<file path="config.mk">
export PLATFORM = asap7
export DESIGN_NAME = imm_encoder
export DESIGN_NICKNAME = d
export VERILOG_FILES = /design/src/rtl/imm_encoder.sv
export SDC_FILE = /design/constraint.sdc
export NUM_CORES = 1
export LEC_CHECK = 0
export ABC_AREA = 1
export BUFFER_PORTS_ARGS = -buffer_cell BUFx3_ASAP7_75t_R
export CAP_MARGIN = 20
export CORE_MARGIN = 2
export CORE_UTILIZATION = 65
export CORNER = BC
export DETAILED_ROUTE_END_ITERATION = 7
export PLACE_DENSITY = 0.94
export SLEW_MARGIN = 20
export SYNTH_ARGS = -nofsm -noshare
export SYNTH_HDL_FRONTEND = slang
export SYNTH_SLANG_ARGS = --single-unit
</file>
<file path="constraint.sdc">
# times in ps, capacitances in fF
create_clock -name clk -period 870 [get_ports clk]
set_input_delay 217.5 -clock clk [delete_from_list [all_inputs] [get_ports clk]]
set_output_delay 217.5 -clock clk [all_outputs]
set_load 3 [all_outputs]
</file>
<file path="src/rtl/imm_encoder.sv">
// Immediate encoder: expands a 32-bit constant into an addiu/ori/lui sequence, or
// encodes a branch target into a beq word. One request in, one or two words out.
//
// state | meaning
// IDLE  | ready for a request; req_ready=1
// EMIT1 | first (or only) instruction word presented on out_instr
// EMIT2 | trailing ori word of a two-word li
// ERR   | one-cycle err pulse for an unencodable beq target
module imm_encoder (
  input  logic        clk,
  input  logic        reset,
  input  logic        req_valid,
  output logic        req_ready,
  input  logic        req_mode,
  input  logic [31:0] req_value,
  input  logic [31:0] req_pc,
  input  logic [4:0]  req_rs,
  input  logic [4:0]  req_rt,
  output logic        out_valid,
  input  logic        out_ready,
  output logic [31:0] out_instr,
  output logic        out_last,
  output logic        err
);

  localparam logic [5:0] OP_ADDIU = 6'b001001;
  localparam logic [5:0] OP_ORI   = 6'b001101;
  localparam logic [5:0] OP_LUI   = 6'b001111;
  localparam logic [5:0] OP_BEQ   = 6'b000100;

  typedef enum logic [1:0] {
    S_IDLE  = 2'd0,
    S_EMIT1 = 2'd1,
    S_EMIT2 = 2'd2,
    S_ERR   = 2'd3
  } state_t;

  state_t      r_state;
  logic [31:0] r_word2;
  logic        r_two;
  logic        r_req_ready;
  logic        r_out_valid;
  logic [31:0] r_out_instr;
  logic        r_out_last;
  logic        r_err;

  state_t      w_state_nxt;
  logic [31:0] w_word2_nxt;
  logic        w_two_nxt;
  logic        w_req_ready_nxt;
  logic        w_out_valid_nxt;
  logic [31:0] w_out_instr_nxt;
  logic        w_out_last_nxt;
  logic        w_err_nxt;

  logic [15:0] w_hi;
  logic [15:0] w_lo;
  logic        w_sext_fit;
  logic [31:0] w_li_first;
  logic [31:0] w_li_second;
  logic        w_li_two;
  logic [31:0] w_diff;
  logic        w_beq_ok;
  logic [31:0] w_beq_word;
  logic        w_unused_diff_lsb;
  logic        w_accept;

  // li selection: shortest sequence, first match wins
  always_comb begin
    w_hi        = req_value[31:16];
    w_lo        = req_value[15:0];
    w_sext_fit  = (req_value[31:15] == 17'h00000) || (req_value[31:15] == 17'h1FFFF);
    w_li_second = {OP_ORI, req_rt, req_rt, w_lo};
    w_li_two    = 1'b0;
    if (w_sext_fit) begin
      w_li_first = {OP_ADDIU, 5'd0, req_rt, w_lo};
    end else if (w_hi == 16'h0000) begin
      w_li_first = {OP_ORI, 5'd0, req_rt, w_lo};
    end else if (w_lo == 16'h0000) begin
      w_li_first = {OP_LUI, 5'd0, req_rt, w_hi};
    end else begin
      w_li_first = {OP_LUI, 5'd0, req_rt, w_hi};
      w_li_two   = 1'b1;
    end
  end

  // Word offset must fit a signed 16-bit field: diff[31:17] is the sign extension of diff[17]
  assign w_diff            = req_value - req_pc - 32'd4;
  assign w_beq_ok          = (req_value[1:0] == 2'b00) && (w_diff[31:17] == {15{w_diff[17]}});
  assign w_beq_word        = {OP_BEQ, req_rs, req_rt, w_diff[17:2]};
  assign w_unused_diff_lsb = ^w_diff[1:0];

  assign w_accept = req_valid & r_req_ready;

  always_comb begin
    w_state_nxt     = r_state;
    w_word2_nxt     = r_word2;
    w_two_nxt       = r_two;
    w_req_ready_nxt = 1'b0;
    w_out_valid_nxt = 1'b0;
    w_out_instr_nxt = r_out_instr;
    w_out_last_nxt  = r_out_last;
    w_err_nxt       = 1'b0;

    case (r_state)
      S_IDLE: begin
        if (w_accept) begin
          if (req_mode) begin
            w_two_nxt   = 1'b0;
            w_word2_nxt = 32'd0;
            if (w_beq_ok) begin
              w_state_nxt     = S_EMIT1;
              w_out_valid_nxt = 1'b1;
              w_out_instr_nxt = w_beq_word;
              w_out_last_nxt  = 1'b1;
            end else begin
              w_state_nxt = S_ERR;
              w_err_nxt   = 1'b1;
            end
          end else begin
            w_state_nxt     = S_EMIT1;
            w_two_nxt       = w_li_two;
            w_word2_nxt     = w_li_second;
            w_out_valid_nxt = 1'b1;
            w_out_instr_nxt = w_li_first;
            w_out_last_nxt  = ~w_li_two;
          end
        end else begin
          w_req_ready_nxt = 1'b1;
        end
      end

      S_EMIT1: begin
        w_out_valid_nxt = 1'b1;
        if (out_ready) begin
          if (r_two) begin
            w_state_nxt     = S_EMIT2;
            w_out_instr_nxt = r_word2;
            w_out_last_nxt  = 1'b1;
          end else begin
            w_state_nxt     = S_IDLE;
            w_out_valid_nxt = 1'b0;
            w_req_ready_nxt = 1'b1;
          end
        end
      end

      S_EMIT2: begin
        w_out_valid_nxt = 1'b1;
        if (out_ready) begin
          w_state_nxt     = S_IDLE;
          w_out_valid_nxt = 1'b0;
          w_req_ready_nxt = 1'b1;
        end
      end

      S_ERR: begin
        w_state_nxt     = S_IDLE;
        w_req_ready_nxt = 1'b1;
      end

      default: begin
        w_state_nxt     = S_IDLE;
        w_req_ready_nxt = 1'b1;
      end
    endcase
  end

  always_ff @(posedge clk or negedge reset) begin
    if (!reset) begin
      r_state     <= S_IDLE;
      r_word2     <= 32'd0;
      r_two       <= 1'b0;
      r_req_ready <= 1'b1;
      r_out_valid <= 1'b0;
      r_out_instr <= 32'd0;
      r_out_last  <= 1'b0;
      r_err       <= 1'b0;
    end else begin
      r_state     <= w_state_nxt;
      r_word2     <= w_word2_nxt;
      r_two       <= w_two_nxt;
      r_req_ready <= w_req_ready_nxt;
      r_out_valid <= w_out_valid_nxt;
      r_out_instr <= w_out_instr_nxt;
      r_out_last  <= w_out_last_nxt;
      r_err       <= w_err_nxt;
    end
  end

  assign req_ready = r_req_ready;
  assign out_valid = r_out_valid;
  assign out_instr = r_out_instr;
  assign out_last  = r_out_last;
  assign err       = r_err;

endmodule
</file>
==> metrics.log, run 1 <==
[metrics] logic depth of the worst register-to-register path: 9
[metrics] launch instance of the worst register-to-register path: r_state[1]
[metrics] largest fanout on the critical path: 15
[metrics] combinational cell fraction of total power: 68.2%
[metrics] instance area at placement: 143 um2
[metrics] overall power after layout: 896 uW
[metrics] Post-CTS Hold Buffers: 0
[metrics] arrival time reported for the critical path endpoint: 605 ps
[metrics] slowest CP cell: XOR2x2_ASAP7_75t_R
[metrics] count of cell types in the netlist: 35
[metrics] total net switching power: 443 uW
[metrics] clock root cell: BUFx4_ASAP7_75t_R
[metrics] wire length of the first global-routing pass: 5000 um
[metrics] portion of the clock cycle consumed by the worst path in the final layout: 65.8%
[metrics] MaxCap Viol Count: 0
[metrics] relative slew slack: 43.7%
[metrics] Yosys reg bits: 58
[metrics] unrepaired setup endpoints after global routing: no
[metrics] count of cell instances traversed by the critical path: 20
[metrics] CTS clk-pin slew, worst paths: 16 ps
[metrics] number of instances on the worst hold path: 1
[metrics] Util after Layout: 75.3%
[metrics] initial detailed-routing violation count: 186
[metrics] post-CTS setup buffers: 0
[metrics] count of input and output buffers: 112
[metrics] leak pwr: 85.8 nW
[metrics] routed wire length: 3300 um
[metrics] TritonCTS clock tree: done
[metrics] Async SR Flop Fraction: 100%
[metrics] area of the die: 330 um2
[metrics] Setup crit start kind: input port
[metrics] sw frac: 49.4%
[metrics] leading register cell type out of synthesis: DFFASRHQNx1_ASAP7_75t_R
[metrics] maximum level of the CTS H-tree: 3
[metrics] global placer's final weighted congestion: 0.704
[metrics] Fill cells: 931
[metrics] worst skew pair latency: 47 ps
[metrics] share of total power in the clock network: 10.9%
[metrics] register area share after synthesis: 16.9%
[metrics] TritonRoute pass-1 iters: 4
[metrics] startpoint of the most critical setup path: req_value[8]
[metrics] Area Overhead vs Synth: 12.0%
[metrics] Worst R2R End: out_instr[15]
[metrics] number of global-route vias before repair: 9561
[metrics] final non-filler cell area: 146 um2
[metrics] post-DR wirelength/cell: 2.34 um
[metrics] Final Critical Period: 572 ps
[metrics] Post-Syn Area per Cell: 0.114 um2
[metrics] total count of max-transition violations in the final report: 0
[metrics] result of the run: complete, no violations
[metrics] count of endpoints failing setup in the final report: 0
[metrics] number of routed nets with antenna violations: 0
[metrics] core box area: 194 um2
[metrics] Die Span Y: 18.2 um
[metrics] largest stage delay on the critical path: 42 ps
[metrics] type of the worst setup path: input port to flop
[metrics] WHS Endpoint: out_instr[27]
[metrics] kind of end point of the critical path: flop
[metrics] areal power density over the cells: 6140 mW/mm2
[metrics] fraction of layout instances using a drive strength above 1: 26.7%
[metrics] Internal: 453 uW
[metrics] Horiz. Die Dim: 18.2 um
[metrics] worst hold path startpoint: out_instr[27]
[metrics] upper clock frequency limit: 1750 MHz
[metrics] Top-Level Pins: 115
[metrics] vias per inst: 7.38
[metrics] effective utilization at floorplan: 67.2%
[metrics] diode insertion count for antenna repair: 0
[metrics] register area: 22.0 um2
[metrics] Congestion Overflow GR: 0
[metrics] Synthesis Warnings: 1
[metrics] final cell count without fillers: 1408
[metrics] sum of net half-perimeters after detailed placement: 2800 um
[metrics] Flop pwr share: 20.9%
[metrics] synthesized instance count: 1140
[metrics] number of buffers inserted during clock tree synthesis: 9
[metrics] number of buffer and inverter instances along the worst setup path: 4
[metrics] total DRC errors in the routed layout: 0
[metrics] post-layout net count: 1380
[metrics] final setup TNS: 0 ps
[metrics] peak supply drop: 2510 uV
[metrics] combined area of the multi-input logic cells: 97.8 um2
[metrics] standard-cell rows: 51
[metrics] chain of cells forming the critical path: BUFx3, INVx2, NAND2x1, XOR2x1, NAND2x2, NOR2x2, AND2x4, INVx2, OAI21x1, XOR2x2, AOI21x1, NOR2x1, NOR2x1, NAND2x1, NOR2x1, AOI21x1, AOI21x1, BUFx3, NAND2x2, NAND2x2
[metrics] global routing usage summed across all routing layers: 12.0%
[metrics] Worst Path Required: 903 ps
[metrics] worst slew pin tran: 180 ps
[metrics] family with the most delay on the worst path: simple AND/OR/NAND/NOR gates
[metrics] worst reg2reg setup slack: 558 ps
[metrics] hold violation count in the final report: 0
[metrics] total standard cell area after synthesis: 130 um2
[metrics] Max Clock Skew: 2.64 ps
[metrics] Resized cells post-CTS: 0
[metrics] number of cells after detailed placement: 1389
[metrics] type of the worst min-delay path: flop to flop
[metrics] DR vias: 10395
[metrics] Max Buffers Root-to-Sink: 2
[metrics] CTS Sinks: 58
[metrics] maximum number of pins on one net before global-route repair: 59
per-stage QoR:
stage                     setup slack (ps)  hold slack [ps]
after CTS                              277             39.2
after global routing                   285             40.5
after detailed placement               232             38.5
final                                  298             39.6
after global placement                 239             38.4
after floorplan                        346             37.0
per-layer routing:
metal / up-vias / track usage (%) / part of all wire (%) / routed length, um
M7: - / 0 / 0 / 0
M5: 3 / 2.88 / 4.3 / 143
M3: 952 / 24.1 / 48 / 1580
M4: 129 / 5.85 / 18 / 586
M1: 3872 / - / - / -
M2: 5439 / 25.3 / 30 / 989
M6: 0 / 0 / 0.030 / 1
worst reg2reg max path, delay by kind of cell, from the launching register on:
family          cells  stage delay (ps)
compound gates      2               48
buf+inv             3               76
flops               1               77
simple gates        4               99
power by group through the flow:
stage                     combinational (mW)  clock, mW  sequential, mW
final                                  0.611     0.0975           0.188
after global routing                   0.632      0.101           0.189
after CTS                              0.606     0.0971           0.187
after detailed placement               0.602          0           0.189
after global placement                 0.594          0           0.188
after floorplan                        0.508          0           0.183
cells in the mapped netlist, types with 2 or more instances:
cell | count | area, um2
NOR2x2_ASAP7_75t_R | 11 | 1.60
NOR3x1_ASAP7_75t_R | 8 | 1.28
INVx1_ASAP7_75t_R | 157 | 6.87
OA21x2_ASAP7_75t_R | 15 | 1.53
AO22x1_ASAP7_75t_R | 21 | 2.76
BUFx12f_ASAP7_75t_R | 2 | 0.525
INVx2_ASAP7_75t_R | 20 | 1.17
AO21x1_ASAP7_75t_R | 46 | 4.02
AND3x1_ASAP7_75t_R | 16 | 1.40
OAI21x1_ASAP7_75t_R | 93 | 10.8
NAND2x1_ASAP7_75t_R | 218 | 19.1
OR4x1_ASAP7_75t_R | 2 | 0.204
XOR2x2_ASAP7_75t_R | 75 | 12.0
AND2x2_ASAP7_75t_R | 14 | 1.22
DFFASRHQNx1_ASAP7_75t_R | 58 | 22.0
AND4x1_ASAP7_75t_R | 5 | 0.510
XNOR2x2_ASAP7_75t_R | 29 | 4.65
BUFx2_ASAP7_75t_R | 19 | 1.39
XOR2x1_ASAP7_75t_R | 2 | 0.350
AOI21x1_ASAP7_75t_R | 96 | 11.2
BUFx6f_ASAP7_75t_R | 3 | 0.437
NAND2x2_ASAP7_75t_R | 49 | 7.14
AND5x1_ASAP7_75t_R | 3 | 0.350
NOR2x1_ASAP7_75t_R | 135 | 11.8
OR5x1_ASAP7_75t_R | 2 | 0.233
AOI22x1_ASAP7_75t_R | 12 | 1.75
NAND3x1_ASAP7_75t_R | 13 | 2.08
XNOR2x1_ASAP7_75t_R | 2 | 0.350
OAI22x1_ASAP7_75t_R | 8 | 1.17
sequential cells by signal, indices dropped and copies added, names as in the netlist:
name	flops
r_state	2
out_last	1
out_instr	29
req_ready	1
err	1
r_word2	22
out_valid	1
r_two	1
cell type report:
| type | count | area share, % |
|---|---|---|
| well taps | 102 | 2.04 |
| multi-input cells | 877 | 67.0 |
| tie cells | 60 | 1.80 |
| flip-flops and latches | 58 | 15.1 |
| clock inverters | 2 | 0.110 |
| clock buffers | 14 | 1.32 |
| inverters | 178 | 5.55 |
| repair buffers | 117 | 7.17 |
cell usage in the layout (no fill, tap or decap):
master,Yosys,layout
AND2x2_ASAP7_75t_R,14,14
AND2x4_ASAP7_75t_R,1,1
AND3x1_ASAP7_75t_R,16,16
AND4x1_ASAP7_75t_R,5,5
AND5x1_ASAP7_75t_R,3,3
AO21x1_ASAP7_75t_R,46,46
AO22x1_ASAP7_75t_R,21,21
AOI21x1_ASAP7_75t_R,96,96
AOI22x1_ASAP7_75t_R,12,12
BUFx10_ASAP7_75t_R,0,1
BUFx12_ASAP7_75t_R,0,4
BUFx2_ASAP7_75t_R,19,1
BUFx3_ASAP7_75t_R,1,114
BUFx4_ASAP7_75t_R,0,9
BUFx6f_ASAP7_75t_R,3,2
DFFASRHQNx1_ASAP7_75t_R,58,58
INVx1_ASAP7_75t_R,157,157
INVx2_ASAP7_75t_R,20,20
INVx3_ASAP7_75t_R,1,2
INVx4_ASAP7_75t_R,0,1
NAND2x1_ASAP7_75t_R,218,218
NAND2x2_ASAP7_75t_R,49,49
NAND3x1_ASAP7_75t_R,13,13
NOR2x1_ASAP7_75t_R,135,135
NOR2x2_ASAP7_75t_R,11,11
NOR3x1_ASAP7_75t_R,8,8
OA21x2_ASAP7_75t_R,15,15
OAI21x1_ASAP7_75t_R,93,93
OAI22x1_ASAP7_75t_R,8,8
OR2x2_ASAP7_75t_R,1,1
OR4x1_ASAP7_75t_R,2,2
OR5x1_ASAP7_75t_R,2,2
TIEHIx1_ASAP7_75t_R,1,58
TIELOx1_ASAP7_75t_R,1,2
XNOR2x1_ASAP7_75t_R,2,2
XNOR2x2_ASAP7_75t_R,29,29
XOR2x1_ASAP7_75t_R,2,2
XOR2x2_ASAP7_75t_R,75,75
cells by family (layout without fill, tap and decap cells):
logic type	after synthesis	count (layout)	synth area share, %
compound gates	291	291	25.5
other cells	2	60	0.0671
buf+inv	203	311	8.08
xor+xnor	108	108	13.3
simple gates	478	478	36.2
flops	58	58	16.9
worst max-delay path by stage:
stage,to
after floorplan,out_instr[10]
after global placement,out_instr[15]
after detailed placement,out_instr[16]
after CTS,out_instr[16]
after global routing,out_instr[18]
final,out_instr[15]
Power figures use the tool's default switching activity.
==> run 2: changes to the inputs <==
Settings changed: CORE_UTILIZATION 65 to 55, PLACE_DENSITY 0.94 to 0.85.
Clock period 870 ps to 510 ps, I/O delays scaled along.
==> run 2 against run 1 <==
  * Global-route usage down 2.0 points
  * Power up 68%
  * Sequential cell count unchanged
  * Largest power group unchanged
  * Highest routed layer unchanged
  * First-iteration DRC count is 29% lower
  * Combinational power up 69%
==> metrics.log, run 2 (synthesis gave the netlist of run 1 again) <==
[metrics] MaxCap Viol Count: 0
[metrics] final setup TNS: 0 ps
[metrics] leak pwr: 85.9 nW
[metrics] post-DR wirelength/cell: 2.23 um
[metrics] largest fanout on the critical path: 11
[metrics] fraction of layout instances using a drive strength above 1: 26.9%
[metrics] portion of the clock cycle consumed by the worst path in the final layout: 87.6%
[metrics] chain of cells forming the critical path: BUFx3, INVx1, NAND2x1, XOR2x2, NAND2x2, OAI21x1, AOI21x1, OAI21x1, XOR2x2, AOI21x1, NOR2x1, NAND2x1, NOR2x1, NAND2x1, OAI21x1, OAI21x1, BUFx3, NAND2x1, NAND2x1
[metrics] largest stage delay on the critical path: 44 ps
[metrics] Post-CTS Hold Buffers: 0
[metrics] Setup crit start kind: input port
[metrics] cell repeated most along the worst path: NAND2x1_ASAP7_75t_R
[metrics] type of the worst min-delay path: flop to flop
[metrics] final non-filler cell area: 146 um2
[metrics] hold violation count in the final report: 0
[metrics] count of input and output buffers: 112
[metrics] register area: 22.0 um2
[metrics] total count of max-transition violations in the final report: 0
[metrics] number of routed nets with antenna violations: 0
[metrics] Max Clock Skew: 3.68 ps
[metrics] wire length of the first global-routing pass: 4900 um
[metrics] Congestion Overflow GR: 0
[metrics] slowest CP cell: XOR2x2_ASAP7_75t_R
[metrics] arrival time reported for the critical path endpoint: 480 ps
[metrics] Util after Layout: 63.1%
[metrics] post-CTS setup buffers: 0
[metrics] Max Buffers Root-to-Sink: 2
[metrics] Die Span Y: 19.4 um
[metrics] sum of net half-perimeters after detailed placement: 2770 um
[metrics] maximum level of the CTS H-tree: 3
[metrics] effective utilization at floorplan: 56.2%
[metrics] worst skew pair latency: 47 ps
[metrics] global placer's final weighted congestion: 0.656
[metrics] commonest non-fill, non-tap cell in the layout: NAND2x1_ASAP7_75t_R
[metrics] max FFs per register: 29
[metrics] peak supply drop: 5340 uV
[metrics] relative slew slack: 53.6%
[metrics] number of buffers inserted during clock tree synthesis: 9
[metrics] count of endpoints failing setup in the final report: 0
[metrics] standard-cell rows: 56
[metrics] combined area of the multi-input logic cells: 97.8 um2
[metrics] vias per inst: 7.07
[metrics] Final Critical Period: 447 ps
[metrics] TritonRoute pass-1 iters: 4
[metrics] Area Overhead vs Synth: 12.2%
[metrics] Fill cells: 1286
[metrics] DR vias: 10052
[metrics] maximum number of pins on one net before global-route repair: 59
[metrics] upper clock frequency limit: 2240 MHz
[metrics] Resized cells post-CTS: 0
[metrics] Worst Path Required: 543 ps
[metrics] initial detailed-routing violation count: 132
[metrics] total DRC errors in the routed layout: 0
[metrics] type of the worst setup path: input port to flop
[metrics] areal power density over the cells: 10300 mW/mm2
[metrics] TritonCTS clock tree: done
[metrics] area of the die: 376 um2
[metrics] CTS Sinks: 58
[metrics] core box area: 232 um2
[metrics] final worst hold slack: 38.3 ps
[metrics] result of the run: complete, no violations
[metrics] overall power after layout: 1.50 mW
[metrics] diode insertion count for antenna repair: 0
[metrics] Top-Level Pins: 115
[metrics] routed wire length: 3170 um
[metrics] instance area at placement: 144 um2
[metrics] number of global-route vias before repair: 9275
[metrics] CTS clk-pin slew, worst paths: 15 ps
[metrics] clock root cell: BUFx4_ASAP7_75t_R
[metrics] Horiz. Die Dim: 19.4 um
[metrics] worst slew pin tran: 149 ps
[metrics] commonest cells after routing, fill and taps aside: 218 x NAND2x1_ASAP7_75t_R, 157 x INVx1_ASAP7_75t_R, 135 x NOR2x1_ASAP7_75t_R, 118 x BUFx3_ASAP7_75t_R, 96 x AOI21x1_ASAP7_75t_R
[metrics] global routing usage summed across all routing layers: 9.98%
[metrics] post-layout net count: 1383
[metrics] unrepaired setup endpoints after global routing: no
[metrics] kind of end point of the critical path: flop
-- run 2: cell types whose count changed in the layout (fill, tap and decap cells not counted), sizes merged --
cell | previous run | this run
BUF | 131 | 132
INV | 180 | 182
-- run 2: critical path: cells and delay by family --
kind                      cells  cell delay [ps]
xor gates and xnor gates      2               78
buffers and inverters         3               61
and+or+nand+nor               8              105
AOI/OAI and AO/OA             6               98
-- run 2: report_power, final --
group / switching (mW) / total (mW) / internal [mW]
logic: 0.634 / 1.03 / 0.395
registers: 0.0446 / 0.320 / 0.276
clock network: 0.0726 / 0.155 / 0.0821
total: 0.751 / 1.50 / 0.752
-- run 2: layout make-up --
class                           instances  share of cell area, %
Sequential cell                        58                   15.0
Timing Repair Buffer                  120                   7.25
Clock inverter                          4                  0.249
Multi-Input combinational cell        877                   66.8
Tap cell                              112                   2.23
Tie cell                               60                   1.79
Inverter                              178                   5.54
Clock buffer                           12                   1.07
-- run 2: metrics by stage --
| stage | setup WS [ps] | instances |
|---|---|---|
| finish | 63.1 | 1421 |
| global placement | 24.1 | 1405 |
| detailed placement | 20.3 | 1405 |
| CTS | 68.8 | 1421 |
| global route | 57.2 | 1421 |
| floorplan | 76.1 | 1198 |
-- run 2: path summary, 6_finish.rpt --
path                          startpoint       endpoint  slack [ps]  cells past startpoint
max                         req_value[7]  out_instr[26]          63                     19
min reg2reg                out_instr[27]  out_instr[27]          38                      1
min in group asynchronous          reset  out_instr[20]          94                      1
min                        out_instr[27]  out_instr[27]          38                      1
max reg2reg                   r_state[1]  out_instr[12]         204                     10
max in group asynchronous          reset      req_ready         354                      1
-- run 2: metal layers --
metal  GRT usage [%]  wire (um)
M6                 0          2
M7                 0          0
M5              2.40        117
M4              3.03        408
M2              22.7       1110
M3              20.3       1530
==> run 3: changes to the inputs <==
--- a/config.mk
+++ b/config.mk
@@ -13,2 +13,3 @@
 export CORNER = BC
+export CTS_CLUSTER_DIAMETER = 15
 export DETAILED_ROUTE_END_ITERATION = 7
==> constraint.sdc (replaced) <==
# times in ps, capacitances in fF
create_clock -name clk -period 510 [get_ports clk]
set_input_delay 76.5 -clock clk [delete_from_list [all_inputs] [get_ports clk]]
set_output_delay 76.5 -clock clk [all_outputs]
set_load 3 [all_outputs]
==> run 3 against run 2 <==
  * Non-clock buffer count down 3
  * Clock power is 4% lower
  * Power shrank 0.41%
  * Final area shrank 0.30%
  * Routed wire length rose by 1.1%
  * Global-route usage hardly changed
  * Critical path type unchanged
  * Largest cell class unchanged
  * Largest power group unchanged
==> metrics.log, run 3 (synthesis gave the netlist of run 1 again) <==
[metrics] result of the run: complete, no violations
[metrics] launch instance of the worst register-to-register path: r_state[1]
[metrics] Top-Level Pins: 115
[metrics] register area: 22.0 um2
[metrics] count of input and output buffers: 112
[metrics] worst slew pin tran: 177 ps
[metrics] Flop pwr share: 21.5%
[metrics] TritonRoute pass-1 iters: 4
[metrics] max FFs per register: 29
[metrics] clock root cell: BUFx4_ASAP7_75t_R
[metrics] Setup crit start kind: input port
[metrics] CTS clk-pin slew, worst paths: 15 ps
[metrics] post-DR wirelength/cell: 2.26 um
[metrics] type of the worst setup path: input port to flop
[metrics] chain of cells forming the critical path: BUFx3, INVx1, NAND2x1, XOR2x2, NAND2x2, OAI21x1, AOI21x1, OAI21x1, XOR2x2, AOI21x1, NOR2x1, NAND2x1, NOR2x1, NAND2x1, OAI21x1, OAI21x1, BUFx3, NAND2x1, NAND2x2
[metrics] number of buffer and inverter instances along the worst setup path: 3
[metrics] count of endpoints failing setup in the final report: 0
[metrics] peak supply drop: 4680 uV
[metrics] family with the most delay on the worst path: compound AO/OA/AOI/OAI gates
[metrics] area of the die: 376 um2
[metrics] number of global-route vias before repair: 9405
[metrics] Fill cells: 1227
[metrics] effective utilization at floorplan: 56.2%
[metrics] Die Span Y: 19.4 um
[metrics] Max Clock Skew: 3.34 ps
[metrics] initial detailed-routing violation count: 176
[metrics] Resized cells post-CTS: 0
[metrics] leak pwr: 85.4 nW
[metrics] logic depth of the worst register-to-register path: 9
[metrics] MaxCap Viol Count: 0
[metrics] upper clock frequency limit: 2330 MHz
[metrics] count of cell instances traversed by the critical path: 19
[metrics] largest fanout on the critical path: 11
[metrics] final setup TNS: 0 ps
[metrics] Final Critical Period: 428 ps
[metrics] worst skew pair latency: 47 ps
[metrics] maximum level of the CTS H-tree: 3
[metrics] worst reg2reg setup slack: 191 ps
[metrics] instance area at placement: 144 um2
[metrics] routed wire length: 3200 um
[metrics] Horiz. Die Dim: 19.4 um
[metrics] number of instances on the worst hold path: 1
[metrics] type of the worst min-delay path: flop to flop
[metrics] portion of the clock cycle consumed by the worst path in the final layout: 84.0%
[metrics] Worst Path Required: 543 ps
[metrics] Internal: 749 uW
[metrics] wire length of the first global-routing pass: 4920 um
[metrics] fraction of layout instances using a drive strength above 1: 26.7%
[metrics] total DRC errors in the routed layout: 0
[metrics] slowest CP cell: OAI21x1_ASAP7_75t_R
[metrics] TritonCTS clock tree: done
[metrics] sum of net half-perimeters after detailed placement: 2780 um
[metrics] post-layout net count: 1380
[metrics] worst hold path startpoint: out_instr[27]
[metrics] vias per inst: 7.22
[metrics] total count of max-transition violations in the final report: 0
[metrics] maximum number of pins on one net before global-route repair: 59
[metrics] final non-filler cell area: 146 um2
[metrics] Area Overhead vs Synth: 11.9%
[metrics] hold violation count in the final report: 0
[metrics] WHS Endpoint: out_instr[27]
[metrics] commonest cells after routing, fill and taps aside: 218 x NAND2x1_ASAP7_75t_R, 157 x INVx1_ASAP7_75t_R, 135 x NOR2x1_ASAP7_75t_R, 116 x BUFx3_ASAP7_75t_R, 96 x AOI21x1_ASAP7_75t_R
[metrics] number of buffers inserted during clock tree synthesis: 9
[metrics] areal power density over the cells: 10300 mW/mm2
[metrics] core box area: 232 um2
[metrics] number of routed nets with antenna violations: 0
[metrics] share of total power in the clock network: 9.9%
[metrics] combinational cell fraction of total power: 68.6%
[metrics] Congestion Overflow GR: 0
[metrics] global placer's final weighted congestion: 0.672
[metrics] sw frac: 50.0%
[metrics] Worst R2R End: out_instr[19]
[metrics] arrival time reported for the critical path endpoint: 462 ps
[metrics] DR vias: 10228
[metrics] combined area of the multi-input logic cells: 97.8 um2
[metrics] standard-cell rows: 56
[metrics] CTS Sinks: 58
[metrics] Max Buffers Root-to-Sink: 2
[metrics] diode insertion count for antenna repair: 0
[metrics] relative slew slack: 44.8%
[metrics] largest stage delay on the critical path: 45 ps
[metrics] global routing usage summed across all routing layers: 9.99%
[metrics] post-CTS setup buffers: 0
[metrics] unrepaired setup endpoints after global routing: no
[metrics] kind of end point of the critical path: flop
[metrics] commonest non-fill, non-tap cell in the layout: NAND2x1_ASAP7_75t_R
[metrics] total net switching power: 748 uW
[metrics] Post-CTS Hold Buffers: 0
run 3: changes by cell type in the layout (fill, tap and decap cells not counted):
cell                delta
BUFx6f_ASAP7_75t_R     -1
INVx5_ASAP7_75t_R      -1
BUFx3_ASAP7_75t_R      -2
INVx4_ASAP7_75t_R      -1
INVx3_ASAP7_75t_R      +1
run 3: worst max-delay path by stage:
| stage | endpoint | start |
|---|---|---|
| floorplan | out_instr[10] | req_pc[9] |
| global placement | out_instr[19] | req_value[7] |
| detailed placement | out_instr[19] | req_value[7] |
| CTS | out_instr[19] | req_value[7] |
| global route | out_instr[19] | req_value[7] |
| finish | out_instr[19] | req_value[7] |
run 3: power by group through the flow:
stage | combinational [mW] | clock, mW | sequential (mW)
3_3_place_gp | 1.01 | 0 | 0.323
5_1_grt | 1.07 | 0.154 | 0.324
3_5_place_dp | 1.02 | 0 | 0.325
6_report | 1.03 | 0.149 | 0.321
2_1_floorplan | 0.866 | 0 | 0.312
4_1_cts | 1.02 | 0.148 | 0.320
run 3: routing by layer:
layer	share of wire (%)	routed length [um]	track usage, %	up-vias
M1	-	-	-	3872
M2	36	1160	22.8	5552
M3	49	1560	20.3	696
M4	11	368	2.76	108
M5	3.5	113	2.46	0
M6	0	0	0	0
M7	0	0	0	-
run 3: layout make-up:
cell class	count	area share, %
Clock buffer	12	1.07
Multi-Input combinational cell	877	67.0
Inverter	178	5.56
Clock inverter	3	0.170
Sequential cell	58	15.1
Tie cell	60	1.80
Tap cell	112	2.24
Timing Repair Buffer	117	7.06
run 3: stage by stage:
| step | setup slack [ps] | power, mW | util (%) | std cells | hold slack [ps] |
|---|---|---|---|---|---|
| after global routing | 71.0 | 1.54 | 62.9 | 1417 | 38.9 |
| final | 81.5 | 1.50 | 62.9 | 1417 | 38.2 |
| after CTS | 86.8 | 1.49 | 62.9 | 1417 | 38.5 |
| after global placement | 39.4 | 1.34 | 62.1 | 1402 | 38.3 |
| after floorplan | 127 | 1.18 | - | 1198 | 37.0 |
| after detailed placement | 38.7 | 1.35 | 62.1 | 1402 | 38.3 |
